## src/rtl/serial_adder_ctrl.sv

```systemverilog
// Bit-serial adder controller: feeds one full-adder cell with one bit of each
// operand per clock, LSB first, carrying between bits through a single flop.
// Parallel valid/ready handshakes on the operand and result sides.
module serial_adder_ctrl #(
  parameter int WIDTH = 8
) (
  input  logic             clk,
  input  logic             rst_n,
  input  logic             in_valid,
  output logic             in_ready,
  input  logic [WIDTH-1:0] a,
  input  logic [WIDTH-1:0] b,
  input  logic             cin,
  output logic             out_valid,
  input  logic             out_ready,
  output logic [WIDTH-1:0] sum,
  output logic             cout
);

  // Counter must be able to hold WIDTH itself, hence WIDTH+1 states.
  localparam int CW = $clog2(WIDTH + 1);

  typedef enum logic [1:0] {
    IDLE,
    SHIFT,
    DONE
  } state_t;

  state_t           state;
  logic [WIDTH-1:0] a_sh;
  logic [WIDTH-1:0] b_sh;
  logic [WIDTH-1:0] sum_sh;
  logic             carry;
  logic [CW-1:0]    cnt;

  // Full-adder cell inputs and outputs.
  logic             fa_n_1;
  logic             fa_n_2;
  logic             fa_cin;
  logic             fa_sum;
  logic             fa_cout;
  logic [WIDTH-1:0] sum_sh_nxt;
  logic             last_bit;

  assign fa_n_1 = a_sh[0];
  assign fa_n_2 = b_sh[0];
  assign fa_cin = carry;

  // Full-adder cell: one bit of sum and the carry into the next bit.
  assign fa_sum  = fa_n_1 ^ fa_n_2 ^ fa_cin;
  assign fa_cout = (fa_n_1 & fa_n_2) | (fa_n_1 & fa_cin) | (fa_n_2 & fa_cin);

  // New sum bit enters at the MSB so that after WIDTH shifts bit 0 is the LSB.
  // Written as shift/or so that WIDTH=1 needs no special case.
  assign sum_sh_nxt = (sum_sh >> 1) | (WIDTH'(fa_sum) << (WIDTH - 1));
  assign last_bit   = (cnt == CW'(WIDTH - 1));

  // Control FSM with registered handshake and result outputs.
  always_ff @(posedge clk) begin
    if (!rst_n) begin
      // NOTE: every flop here is assigned with <= so all reads in this block
      // see pre-edge values; mixing in = would make ordering matter.
      state     <= IDLE;
      in_ready  <= 1'b1;
      out_valid <= 1'b0;
      sum       <= '0;
      cout      <= 1'b0;
      a_sh      <= '0;
      b_sh      <= '0;
      sum_sh    <= '0;
      carry     <= 1'b0;
      cnt       <= '0;
    end else begin
      case (state)
        IDLE: begin
          if (in_valid) begin
            a_sh     <= a;
            b_sh     <= b;
            carry    <= cin;
            cnt      <= '0;
            in_ready <= 1'b0;
            state    <= SHIFT;
          end
        end
        SHIFT: begin
          a_sh   <= a_sh >> 1;
          b_sh   <= b_sh >> 1;
          sum_sh <= sum_sh_nxt;
          carry  <= fa_cout;
          cnt    <= cnt + 1'b1;
          if (last_bit) begin
            // Present the result straight from the next-state values so it
            // is valid in the same cycle out_valid rises.
            sum       <= sum_sh_nxt;
            cout      <= fa_cout;
            out_valid <= 1'b1;
            state     <= DONE;
          end
        end
        DONE: begin
          if (out_ready) begin
            out_valid <= 1'b0;
            in_ready  <= 1'b1;
            state     <= IDLE;
          end
        end
        default: begin
          state     <= IDLE;
          in_ready  <= 1'b1;
          out_valid <= 1'b0;
        end
      endcase
    end
  end

endmodule

```

## config.mk

```make
export PLATFORM = asap7
export DESIGN_NAME = serial_adder_ctrl
export DESIGN_NICKNAME = d
export VERILOG_FILES = /design/src/rtl/serial_adder_ctrl.sv
export SDC_FILE = /design/constraint.sdc
export NUM_CORES = 1
export LEC_CHECK = 0
export CAP_MARGIN = 10
export CORE_MARGIN = 1
export CORE_UTILIZATION = 62
export CORNER = TC
export DETAILED_ROUTE_END_ITERATION = 10
export DONT_BUFFER_PORTS = 1
export PLACE_DENSITY = 0.8
export SYNTH_ARGS = -nofsm -noshare
export SYNTH_HDL_FRONTEND = slang
export SYNTH_SLANG_ARGS = --single-unit
```

## constraint.sdc

```tcl
# times in ps, capacitances in fF
create_clock -name clk -period 230 [get_ports clk]
set_input_delay 46 -clock clk [delete_from_list [all_inputs] [get_ports clk]]
set_output_delay 46 -clock clk [all_outputs]
set_load 5 [all_outputs]
```

==> qor.txt, run 1 <==
area leader, netlist -> DFFHQNx1
clk sinks -> 41
DP Worst Slack -> 6.27 ps
HPWL after DPL -> 312 um
Tcrit/Tclk final -> 95.5%
area grow syn2layout -> 10.4%
maxcap violations -> 0
Setup Buffers After CTS -> 0
CTS buffer count -> 5
Pins Over Slew Limit -> 0
Area contributors post-synth -> DFFHQNx1, AOI221x1, NAND2x1, OA211x2, OA21x2
final RePlAce weighted congestion -> 0.492
crit end category -> flop
commonest non-fill, non-tap cell in the layout -> DFFHQNx1
GRT Total Usage -> 7.41%
Max FO, Critical Path -> 13
startpoint types -> flop
Worst Path Required -> 268 ps
post-synthesis sequential area ratio -> 43.4%
Clock Latency Late Sink -> 55 ps
CTS tree -> built
H-tree depth -> 2
synthesized area per cell -> 0.142 sq um
number of port buffers -> 0
router iterations before antenna repair -> 2
most frequent cells in the layout -> DFFHQNx1, NAND2x1, INVx1
Initial Util -> 64.5%
total overflow reported by the global router -> 0
Max IR drop VDD -> 3.26 mV
number of synthesized register bits -> 41
WP data arrival -> 258 ps
Hold Path Class -> in -> reg
initial drt markers -> 33
fin crit period -> 220 ps
multi-input logic area -> 13.1 sq um
count of cell types in the netlist -> 27
Synth Instances -> 194
largest net degree at the start of global routing -> 25
layout cell share with drive strength beyond 1 -> 34.9%
Clk pin slew, worst setup/hold paths -> 37 ps
Fin. Hold Viols -> 0
Netlist Area Pre-Place -> 27.5 sq um
via count -> 1,723
Overall Power -> 416 uW
Ys Warns -> 1
Routed WL -> 429 um
first-pass GRT wire length -> 721 um
core box area -> 42.7 sq um
Placed Instances -> 239
diode count -> 0
worst-margin pin slew -> 109 ps
top-area cell type share of the netlist area -> 43.4%
Finished Layout Cells -> 260
setup TNS -> 0 ps
via-per-instance ratio -> 6.63
Seq. cell area -> 12.0 sq um
power per cell area -> 13,700 nW/um^2
Post-route DRC -> 0
antenna-violating nets left -> 0
CTS root buf -> BUFx2
Critical Setup Path Class -> reg -> reg
FMAX -> 4.55 GHz
final setup fails -> 0
die height -> 8.66 um
die area -> 75.1 sq um
Clock Path Buffers -> 2
fin worst setup slack -> 10.3 ps
leakage -> 0.0244 uW
vias in the first global route -> 1,697
Routed WL per cell -> 1.65 um
chip width -> 8.66 um
FILL cells -> 208
Clock Skew -> 4.79 ps
syn nets -> 216
Net count, final -> 233
Max transition margin -> 65.9%
outcome -> finished clean
num rows -> 24
RSZ-0062 raised after global routing -> no
IO Pins -> 32
[metrics by stage]
stage | util [%] | hold slack, ps | area [sq um]
2_1_floorplan | - | 53.5 | 27.5
4_1_cts | 71.2 | 1.28 | 30.4
6_report | 71.2 | 2.22 | 30.4
3_3_place_gp | 67.1 | 44.5 | 28.6
5_1_grt | 71.2 | 0.492 | 30.4
3_5_place_dp | 67.1 | 45.1 | 28.6
[registers in the layout, indices dropped and copies added, names as in the netlist]
signal     cells
sum            8
cnt            4
carry          1
out_valid      1
sum_sh         7
a_sh           8
b_sh           8
state          2
in_ready       1
cout           1
[power breakdown]
| part | switching, uW | total (uW) | internal (uW) |
|---|---|---|---|
| logic | 31.8 | 59.3 | 27.5 |
| clock network | 67.8 | 124 | 56.0 |
| registers | 9.34 | 233 | 223 |
| total | 109 | 416 | 307 |
[cells in the mapped netlist]
cell type	number
INVx1	25
AO22x1	4
NAND2x1	27
BUFx12f	1
FAx1	1
OR3x1	1
NOR2x1	1
AO32x1	1
AND3x1	4
BUFx6f	1
NOR2x2	1
NAND2x2	1
DFFHQNx1	41
AOI21x1	6
AND5x2	1
OA21x2	16
AO21x1	11
BUFx3	5
OA211x2	15
OAI21x1	1
AOI211x1	1
BUFx2	6
OR5x1	1
AOI221x1	13
OR4x1	1
INVx3	1
AND2x2	7
[layout make-up]
class | count | share of cell area, %
clock buffer | 8 | 2.64
inverter | 26 | 3.84
multi-input combinational | 114 | 43.2
timing repair buffer | 23 | 6.38
tap | 48 | 4.60
sequential | 41 | 39.4
[worst paths after layout]
path | start | to | slack, ps | cells after the start
max reg2reg | state[1] | a_sh[4] | 10 | 4
max | state[1] | a_sh[4] | 10 | 4
min reg2reg | sum_sh[1] | sum_sh[1] | 54 | 1
min | b[1] | b_sh[1] | 2 | 2
[critical path: stages, from the launching register on]
cell and delay [ps]:
DFFHQNx2 82, BUFx3 30, OAI21x1 25, BUFx3 42, AOI221x1 22
[timing repair]
| action | in CTS | in global routing |
|---|---|---|
| endpoints found under the setup margin | 0 | 13 |
| endpoints found under the hold margin | 20 | 0 |
| hold buffers | 13 | 0 |
| gates resized for setup | 0 | 1 |
[kinds of logic (layout without fill, tap and decap cells)]
group / after synthesis / count (layout) / synth area share (%)
flops: 41 / 41 / 43.4
buf+inv: 39 / 57 / 8.89
compound gates: 68 / 68 / 31.3
fa+ha+maj: 1 / 1 / 0.741
simple gates: 45 / 45 / 15.6
[metal layers]
metal	vias up	part of all wire (%)	routed length [um]	global-route usage, %
M1	703	-	-	-
M2	931	40	171	15.8
M7	-	0	0	0
M4	18	8.6	37	3.84
M3	71	48	207	14.3
M5	0	3.0	13	2.32
M6	0	0	0	0
Power figures use the tool's default switching activity.
==> run 2, diff against run 1 <==
PLACE_DENSITY = unset   (was 0.8)
PLACE_DENSITY_LB_ADDON = 0.12   (was unset)
clock period = 210 ps   (was 230 ps; I/O delays follow)
==> run 2 against run 1 <==
Non-clock buffer count rose by 13. Fmax rose by 5.1%. Total power rose by 18%. Worst setup slack got worse by 9.3 ps. Sequential power rose by 9.4%. Wire length rose by 6.5%. Final cell count rose by 5.0%. Register-to-register slack got worse by 9 ps. Critical endpoint is now cout. Global-route usage rose by 0.35 points.
==> qor.txt, run 2 (synthesized netlist as in run 1, its figures left out) <==
first-pass GRT wire length -> 758 um (was 721 um)
via count -> 1,771 (was 1,723)
Clock Latency Late Sink -> 56 ps (was 55 ps)
CTS root buf -> BUFx2 (unchanged)
Worst Path Required -> 265 ps (was 268 ps)
Clock Path Buffers -> 2 (unchanged)
R2R setup slack -> 1 ps (was 10 ps)
total overflow reported by the global router -> 0 (unchanged)
HPWL after DPL -> 330 um (was 312 um)
Tcrit/Tclk final -> 99.5% (was 95.5%)
clk sinks -> 41 (unchanged)
router iterations before antenna repair -> 3 (was 2)
commonest non-fill, non-tap cell in the layout -> DFFHQNx1 (unchanged)
FMAX -> 4.79 GHz (was 4.55 GHz)
diode count -> 0 (unchanged)
Initial Util -> 64.5% (unchanged)
multi-input logic area -> 13.1 sq um (unchanged)
core box area -> 42.7 sq um (unchanged)
Max transition margin -> 64.0% (was 65.9%)
setup TNS -> 0 ps (unchanged)
Pins Over Slew Limit -> 0 (unchanged)
Critical Setup Path Class -> reg -> reg (unchanged)
power per cell area -> 15,400 nW/um^2 (was 13,700 nW/um^2)
RSZ-0062 raised after global routing -> yes (was no)
GRT Total Usage -> 7.76% (was 7.41%)
initial drt markers -> 9 (was 33)
Seq. cell area -> 12.0 sq um (unchanged)
most frequent cells in the layout -> DFFHQNx1, NAND2x1, INVx1 (unchanged)
final RePlAce weighted congestion -> 0.484 (was 0.492)
area grow syn2layout -> 15.8% (was 10.4%)
chip width -> 8.66 um (unchanged)
Clk pin slew, worst setup/hold paths -> 41 ps (was 37 ps)
layout cell share with drive strength beyond 1 -> 38.7% (was 34.9%)
WP data arrival -> 264 ps (was 258 ps)
final setup fails -> 0 (unchanged)
outcome -> finished clean (unchanged)
IO Pins -> 32 (unchanged)
Post-route DRC -> 0 (unchanged)
startpoint types -> flop (unchanged)
Design Area, Final -> 31.9 sq um (was 30.4 sq um)
largest net degree at the start of global routing -> 21 (was 25)
crit end category -> flop (unchanged)
Fin. Hold Viols -> 0 (unchanged)
Clock Skew -> 5.68 ps (was 4.79 ps)
vias in the first global route -> 1,666 (was 1,697)
Max IR drop VDD -> 3.54 mV (was 3.26 mV)
Placed Instances -> 245 (was 239)
worst-margin pin slew -> 115 ps (was 109 ps)
Finished Layout Cells -> 273 (was 260)
CTS tree -> built (unchanged)
number of port buffers -> 0 (unchanged)
fin crit period -> 209 ps (was 220 ps)
die area -> 75.1 sq um (unchanged)
M4 wire length -> 39 um (was 37 um)
Largest regs -> a_sh x8, b_sh x8, sum x8 (unchanged)
post-route M2 wirelength -> 181 um (was 171 um)
Net count, final -> 246 (was 233)
via-per-instance ratio -> 6.49 (was 6.63)
maxcap violations -> 0 (unchanged)
Placed Instance Area -> 29.4 sq um (was 28.6 sq um)
H-tree depth -> 2 (unchanged)
Routed WL per cell -> 1.67 um (was 1.65 um)
Hold Path Class -> in -> reg (unchanged)
CTS buffer count -> 5 (unchanged)
antenna-violating nets left -> 0 (unchanged)
FILL cells -> 210 (was 208)
leakage -> 0.0266 uW (was 0.0244 uW)
die height -> 8.66 um (unchanged)
M3 routed WL -> 217 um (was 207 um)
Routed WL -> 457 um (was 429 um)
num rows -> 24 (unchanged)
Max FO, Critical Path -> 14 (was 13)
-- run 2: cell count changes in the layout (fill, tap and decap cells not counted) --
cell and change:
BUFx10 -1, BUFx3 +5, BUFx2 +4, BUFx6f +3, BUFx24 +1, INVx3 +1
-- run 2: metal layers --
metal  global-route usage [%]  vias to the layer above  part of all wire (%)
M3                       14.6                       83                    47
M1                          -                      730                     -
M2                       16.7                      934                    40
M7                          0                        -                     0
M5                       3.05                        0                   4.2
M6                          0                        0                     0
M4                       3.62                       24                   8.5
-- run 2: worst paths after layout --
kind | start | depth (start not counted) | to
max | state[0] | 5 | cout
min | b[2] | 3 | b_sh[2]
max reg2reg | state[0] | 5 | cout
min reg2reg | sum_sh[1] | 1 | sum_sh[1]
-- run 2: cell type report --
class,instances,share of cell area (%)
multi-input combinational,114,41.2
sequential,41,37.5
timing repair buffer,36,10.1
tap,48,4.39
inverter,26,3.66
clock buffer,7,2.88
clock inverter,1,0.229
-- run 2: report_power, final --
part,total [uW],internal [uW],switching [uW]
sequential,255,245,10.4
combinational,72.6,35.4,37.3
clock,162,81.9,80.1
total,490,362,128
-- run 2: repair_timing --
action | CTS | global route
gates resized for setup | 0 | 2
setup buffers | 0 | 2
endpoints found under the setup margin | 0 | 9
hold buffers | 15 | 2
hold endpoints to repair | 32 | 2
-- run 2: through the flow --
step / power, uW / setup WS, ps / hold slack (ps) / util [%]
after floorplan: 319 / -0.460 / 53.5 / -
after global placement: 327 / 8.21 / 40.5 / 68.8
after detailed placement: 328 / 8.04 / 41.8 / 68.8
after CTS: 488 / 0.709 / 0.343 / 73.7
after global routing: 500 / -1.45 / 5.23 / 74.7
final: 490 / 1.02 / 7.56 / 74.7
-- run 2: critical path: stages (launching register included) --
cell and delay (ps):
DFFHQNx2 74, INVx3 21, AND5x2 39, BUFx6f 26, NAND2x1 10, OA211x2 35
==> run 3, diff against run 2 <==
GPL_TIMING_DRIVEN = 0   (was unset)
==> run 3 against run 2 <==
The run now ends with negative setup slack unresolved. Register-to-register slack lost 3 ps. Clock power is 17% higher. Count of clock-buffer cells in the layout up 1. First-iteration DRC count rose to 2.6 times the previous value. Wire length rose by 3.9%. Largest cell class unchanged.
==> qor.txt, run 3 (synthesized netlist as in run 1, its figures left out) <==
outcome -> finished, violations left (was finished clean)
failing checks -> negative setup slack
CTS tree -> built (unchanged)
number of port buffers -> 0 (unchanged)
Tcrit/Tclk final -> 101% (was 99.5%)
chip width -> 8.66 um (unchanged)
FMAX -> 4.72 GHz (was 4.79 GHz)
M3 routed WL -> 234 um (was 217 um)
Pins Over Slew Limit -> 0 (unchanged)
Max FO, Critical Path -> 10 (was 14)
layout cell share with drive strength beyond 1 -> 38.7% (unchanged)
antenna-violating nets left -> 0 (unchanged)
Max IR drop VDD -> 3.89 mV (was 3.54 mV)
final core utilization -> 75.3% (was 74.7%)
CTS buffer count -> 5 (unchanged)
Worst Path Required -> 264 ps (was 265 ps)
die height -> 8.66 um (unchanged)
Net count, final -> 246 (unchanged)
top routing layer used -> M5 (unchanged)
Fin. Hold Viols -> 0 (unchanged)
startpoint types -> flop (unchanged)
initial drt markers -> 23 (was 9)
final RePlAce weighted congestion -> 0.487 (was 0.484)
Logic pwr share -> 14.2% (was 14.8%)
H-tree depth -> 2 (unchanged)
IO Pins -> 32 (unchanged)
power per cell area -> 16,100 nW/um^2 (was 15,400 nW/um^2)
via-per-instance ratio -> 6.71 (was 6.49)
num rows -> 24 (unchanged)
GRT Total Usage -> 8.26% (was 7.76%)
final setup fails -> 6 (was 0)
router iterations before antenna repair -> 2 (was 3)
diode count -> 0 (unchanged)
RSZ-0062 raised after global routing -> yes (unchanged)
Routed WL -> 475 um (was 457 um)
Fin Hold WS -> 2.17 ps (was 7.56 ps)
CTS root buf -> BUFx2 (unchanged)
commonest non-fill, non-tap cell in the layout -> DFFHQNx1 (unchanged)
P_sw -> 126 uW (was 128 uW)
Critical Setup Path Class -> reg -> reg (unchanged)
Net Sw Frac -> 24.4% (was 26.1%)
Critical Path, Cell by Cell -> BUFx6f -> AND5x2 -> BUFx12f -> NAND2x1 -> OA211x2 (was INVx3 -> AND5x2 -> BUFx6f -> NAND2x1 -> OA211x2)
Clock Latency Late Sink -> 56 ps (about the same)
Post-route DRC -> 0 (unchanged)
most frequent cells in the layout -> DFFHQNx1, NAND2x1, BUFx2 (was DFFHQNx1, NAND2x1, INVx1)
HPWL after DPL -> 332 um (was 330 um)
total overflow reported by the global router -> 0 (unchanged)
first-pass GRT wire length -> 800 um (was 758 um)
WP data arrival -> 266 ps (was 264 ps)
crit end category -> flop (unchanged)
core box area -> 42.7 sq um (unchanged)
fin worst setup slack -> -1.91 ps (was 1.02 ps)
leakage -> 0.0274 uW (was 0.0266 uW)
Initial Util -> 64.5% (unchanged)
maxcap violations -> 0 (unchanged)
Int Pwr -> 391 uW (was 362 uW)
slowest stage cell on the critical path -> DFFHQNx1 (was DFFHQNx2)
Clk pin slew, worst setup/hold paths -> 41 ps (about the same)
Routed WL per cell -> 1.74 um (was 1.67 um)
Max transition margin -> 73.7% (was 64.0%)
via count -> 1,833 (was 1,771)
Hold Path Class -> in -> reg (unchanged)
post-route M2 wirelength -> 170 um (was 181 um)
clk sinks -> 41 (unchanged)
clock share of power -> 36.6% (was 33.1%)
vias in the first global route -> 1,767 (was 1,666)
area grow syn2layout -> 16.7% (was 15.8%)
fin crit period -> 212 ps (was 209 ps)
M4 wire length -> 51 um (was 39 um)
worst-margin pin slew -> 84.3 ps (was 115 ps)
Clock Path Buffers -> 2 (unchanged)
largest net degree at the start of global routing -> 14 (was 21)
die area -> 75.1 sq um (unchanged)
Largest regs -> a_sh x8, b_sh x8, sum x8 (unchanged)
crit-path max cell delay -> 66 ps (was 74 ps)
Seq pwr share -> 49.2% (was 52.1%)
Clock Skew -> 6.09 ps (was 5.68 ps)
## run 3: power by group through the flow
| stage | combinational, uW | sequential [uW] | clock [uW] |
|---|---|---|---|
| finish | 73.3 | 254 | 189 |
| global route | 77.0 | 255 | 197 |
| CTS | 71.0 | 255 | 190 |
| detailed placement | 60.5 | 266 | 0 |
| global placement | 59.4 | 266 | 0 |
| floorplan | 54.9 | 265 | 0 |
## run 3: worst paths after layout
check | startpoint | end | slack [ps] | cells past startpoint
min | rst_n | in_ready | 2 | 2
max | state[1] | cout | -2 | 5
max reg2reg | state[1] | cout | -2 | 5
min reg2reg | sum_sh[1] | sum_sh[1] | 54 | 1
## run 3: what timing repair did
item | 4_1_cts | 5_1_grt
hold buffers | 14 | 2
pin swaps | 1 | 0
setup buffers | 5 | 4
setup endpoints to repair | 35 | 24
resized for setup | 1 | 5
hold endpoints to repair | 16 | 2
## run 3: layer usage
| layer | vias up | GRT usage, % |
|---|---|---|
| M7 | - | 0 |
| M6 | 0 | 0 |
| M5 | 0 | 2.88 |
| M4 | 22 | 3.78 |
| M3 | 92 | 16.6 |
| M2 | 990 | 16.9 |
| M1 | 729 | - |
## run 3: layout make-up
| type | count | area, sq um |
|---|---|---|
| fill | 206 | 10.6 |
| sequential | 41 | 12.0 |
| clock buffer | 8 | 1.21 |
| timing repair buffer | 25 | 1.95 |
| inverter | 26 | 1.17 |
| buffer | 11 | 1.30 |
| tap | 48 | 1.40 |
| multi-input combinational | 114 | 13.1 |
## run 3: critical path, delay by kind of cell, from the launching register on
family,cells,cell delay (ps)
AND/OR/NAND/NOR,2,57
AO/OA/AOI/OAI,1,35
buffers and inverters,2,50
flip-flops,1,66
## run 3: per-stage QoR
| step | power, uW | instance area, sq um | cells | setup TNS, ps | setup slack (ps) |
|---|---|---|---|---|---|
| 3_5_place_dp | 326 | 29.0 | 242 | -243 | -13.0 |
| 5_1_grt | 529 | 32.1 | 273 | -23.5 | -3.58 |
| 2_1_floorplan | 319 | 27.6 | 194 | -0.460 | -0.460 |
| 4_1_cts | 516 | 31.7 | 269 | 0 | 0.959 |
| 3_3_place_gp | 325 | 29.0 | 242 | -181 | -10.9 |
| 6_report | 517 | 32.1 | 273 | -6.36 | -1.91 |
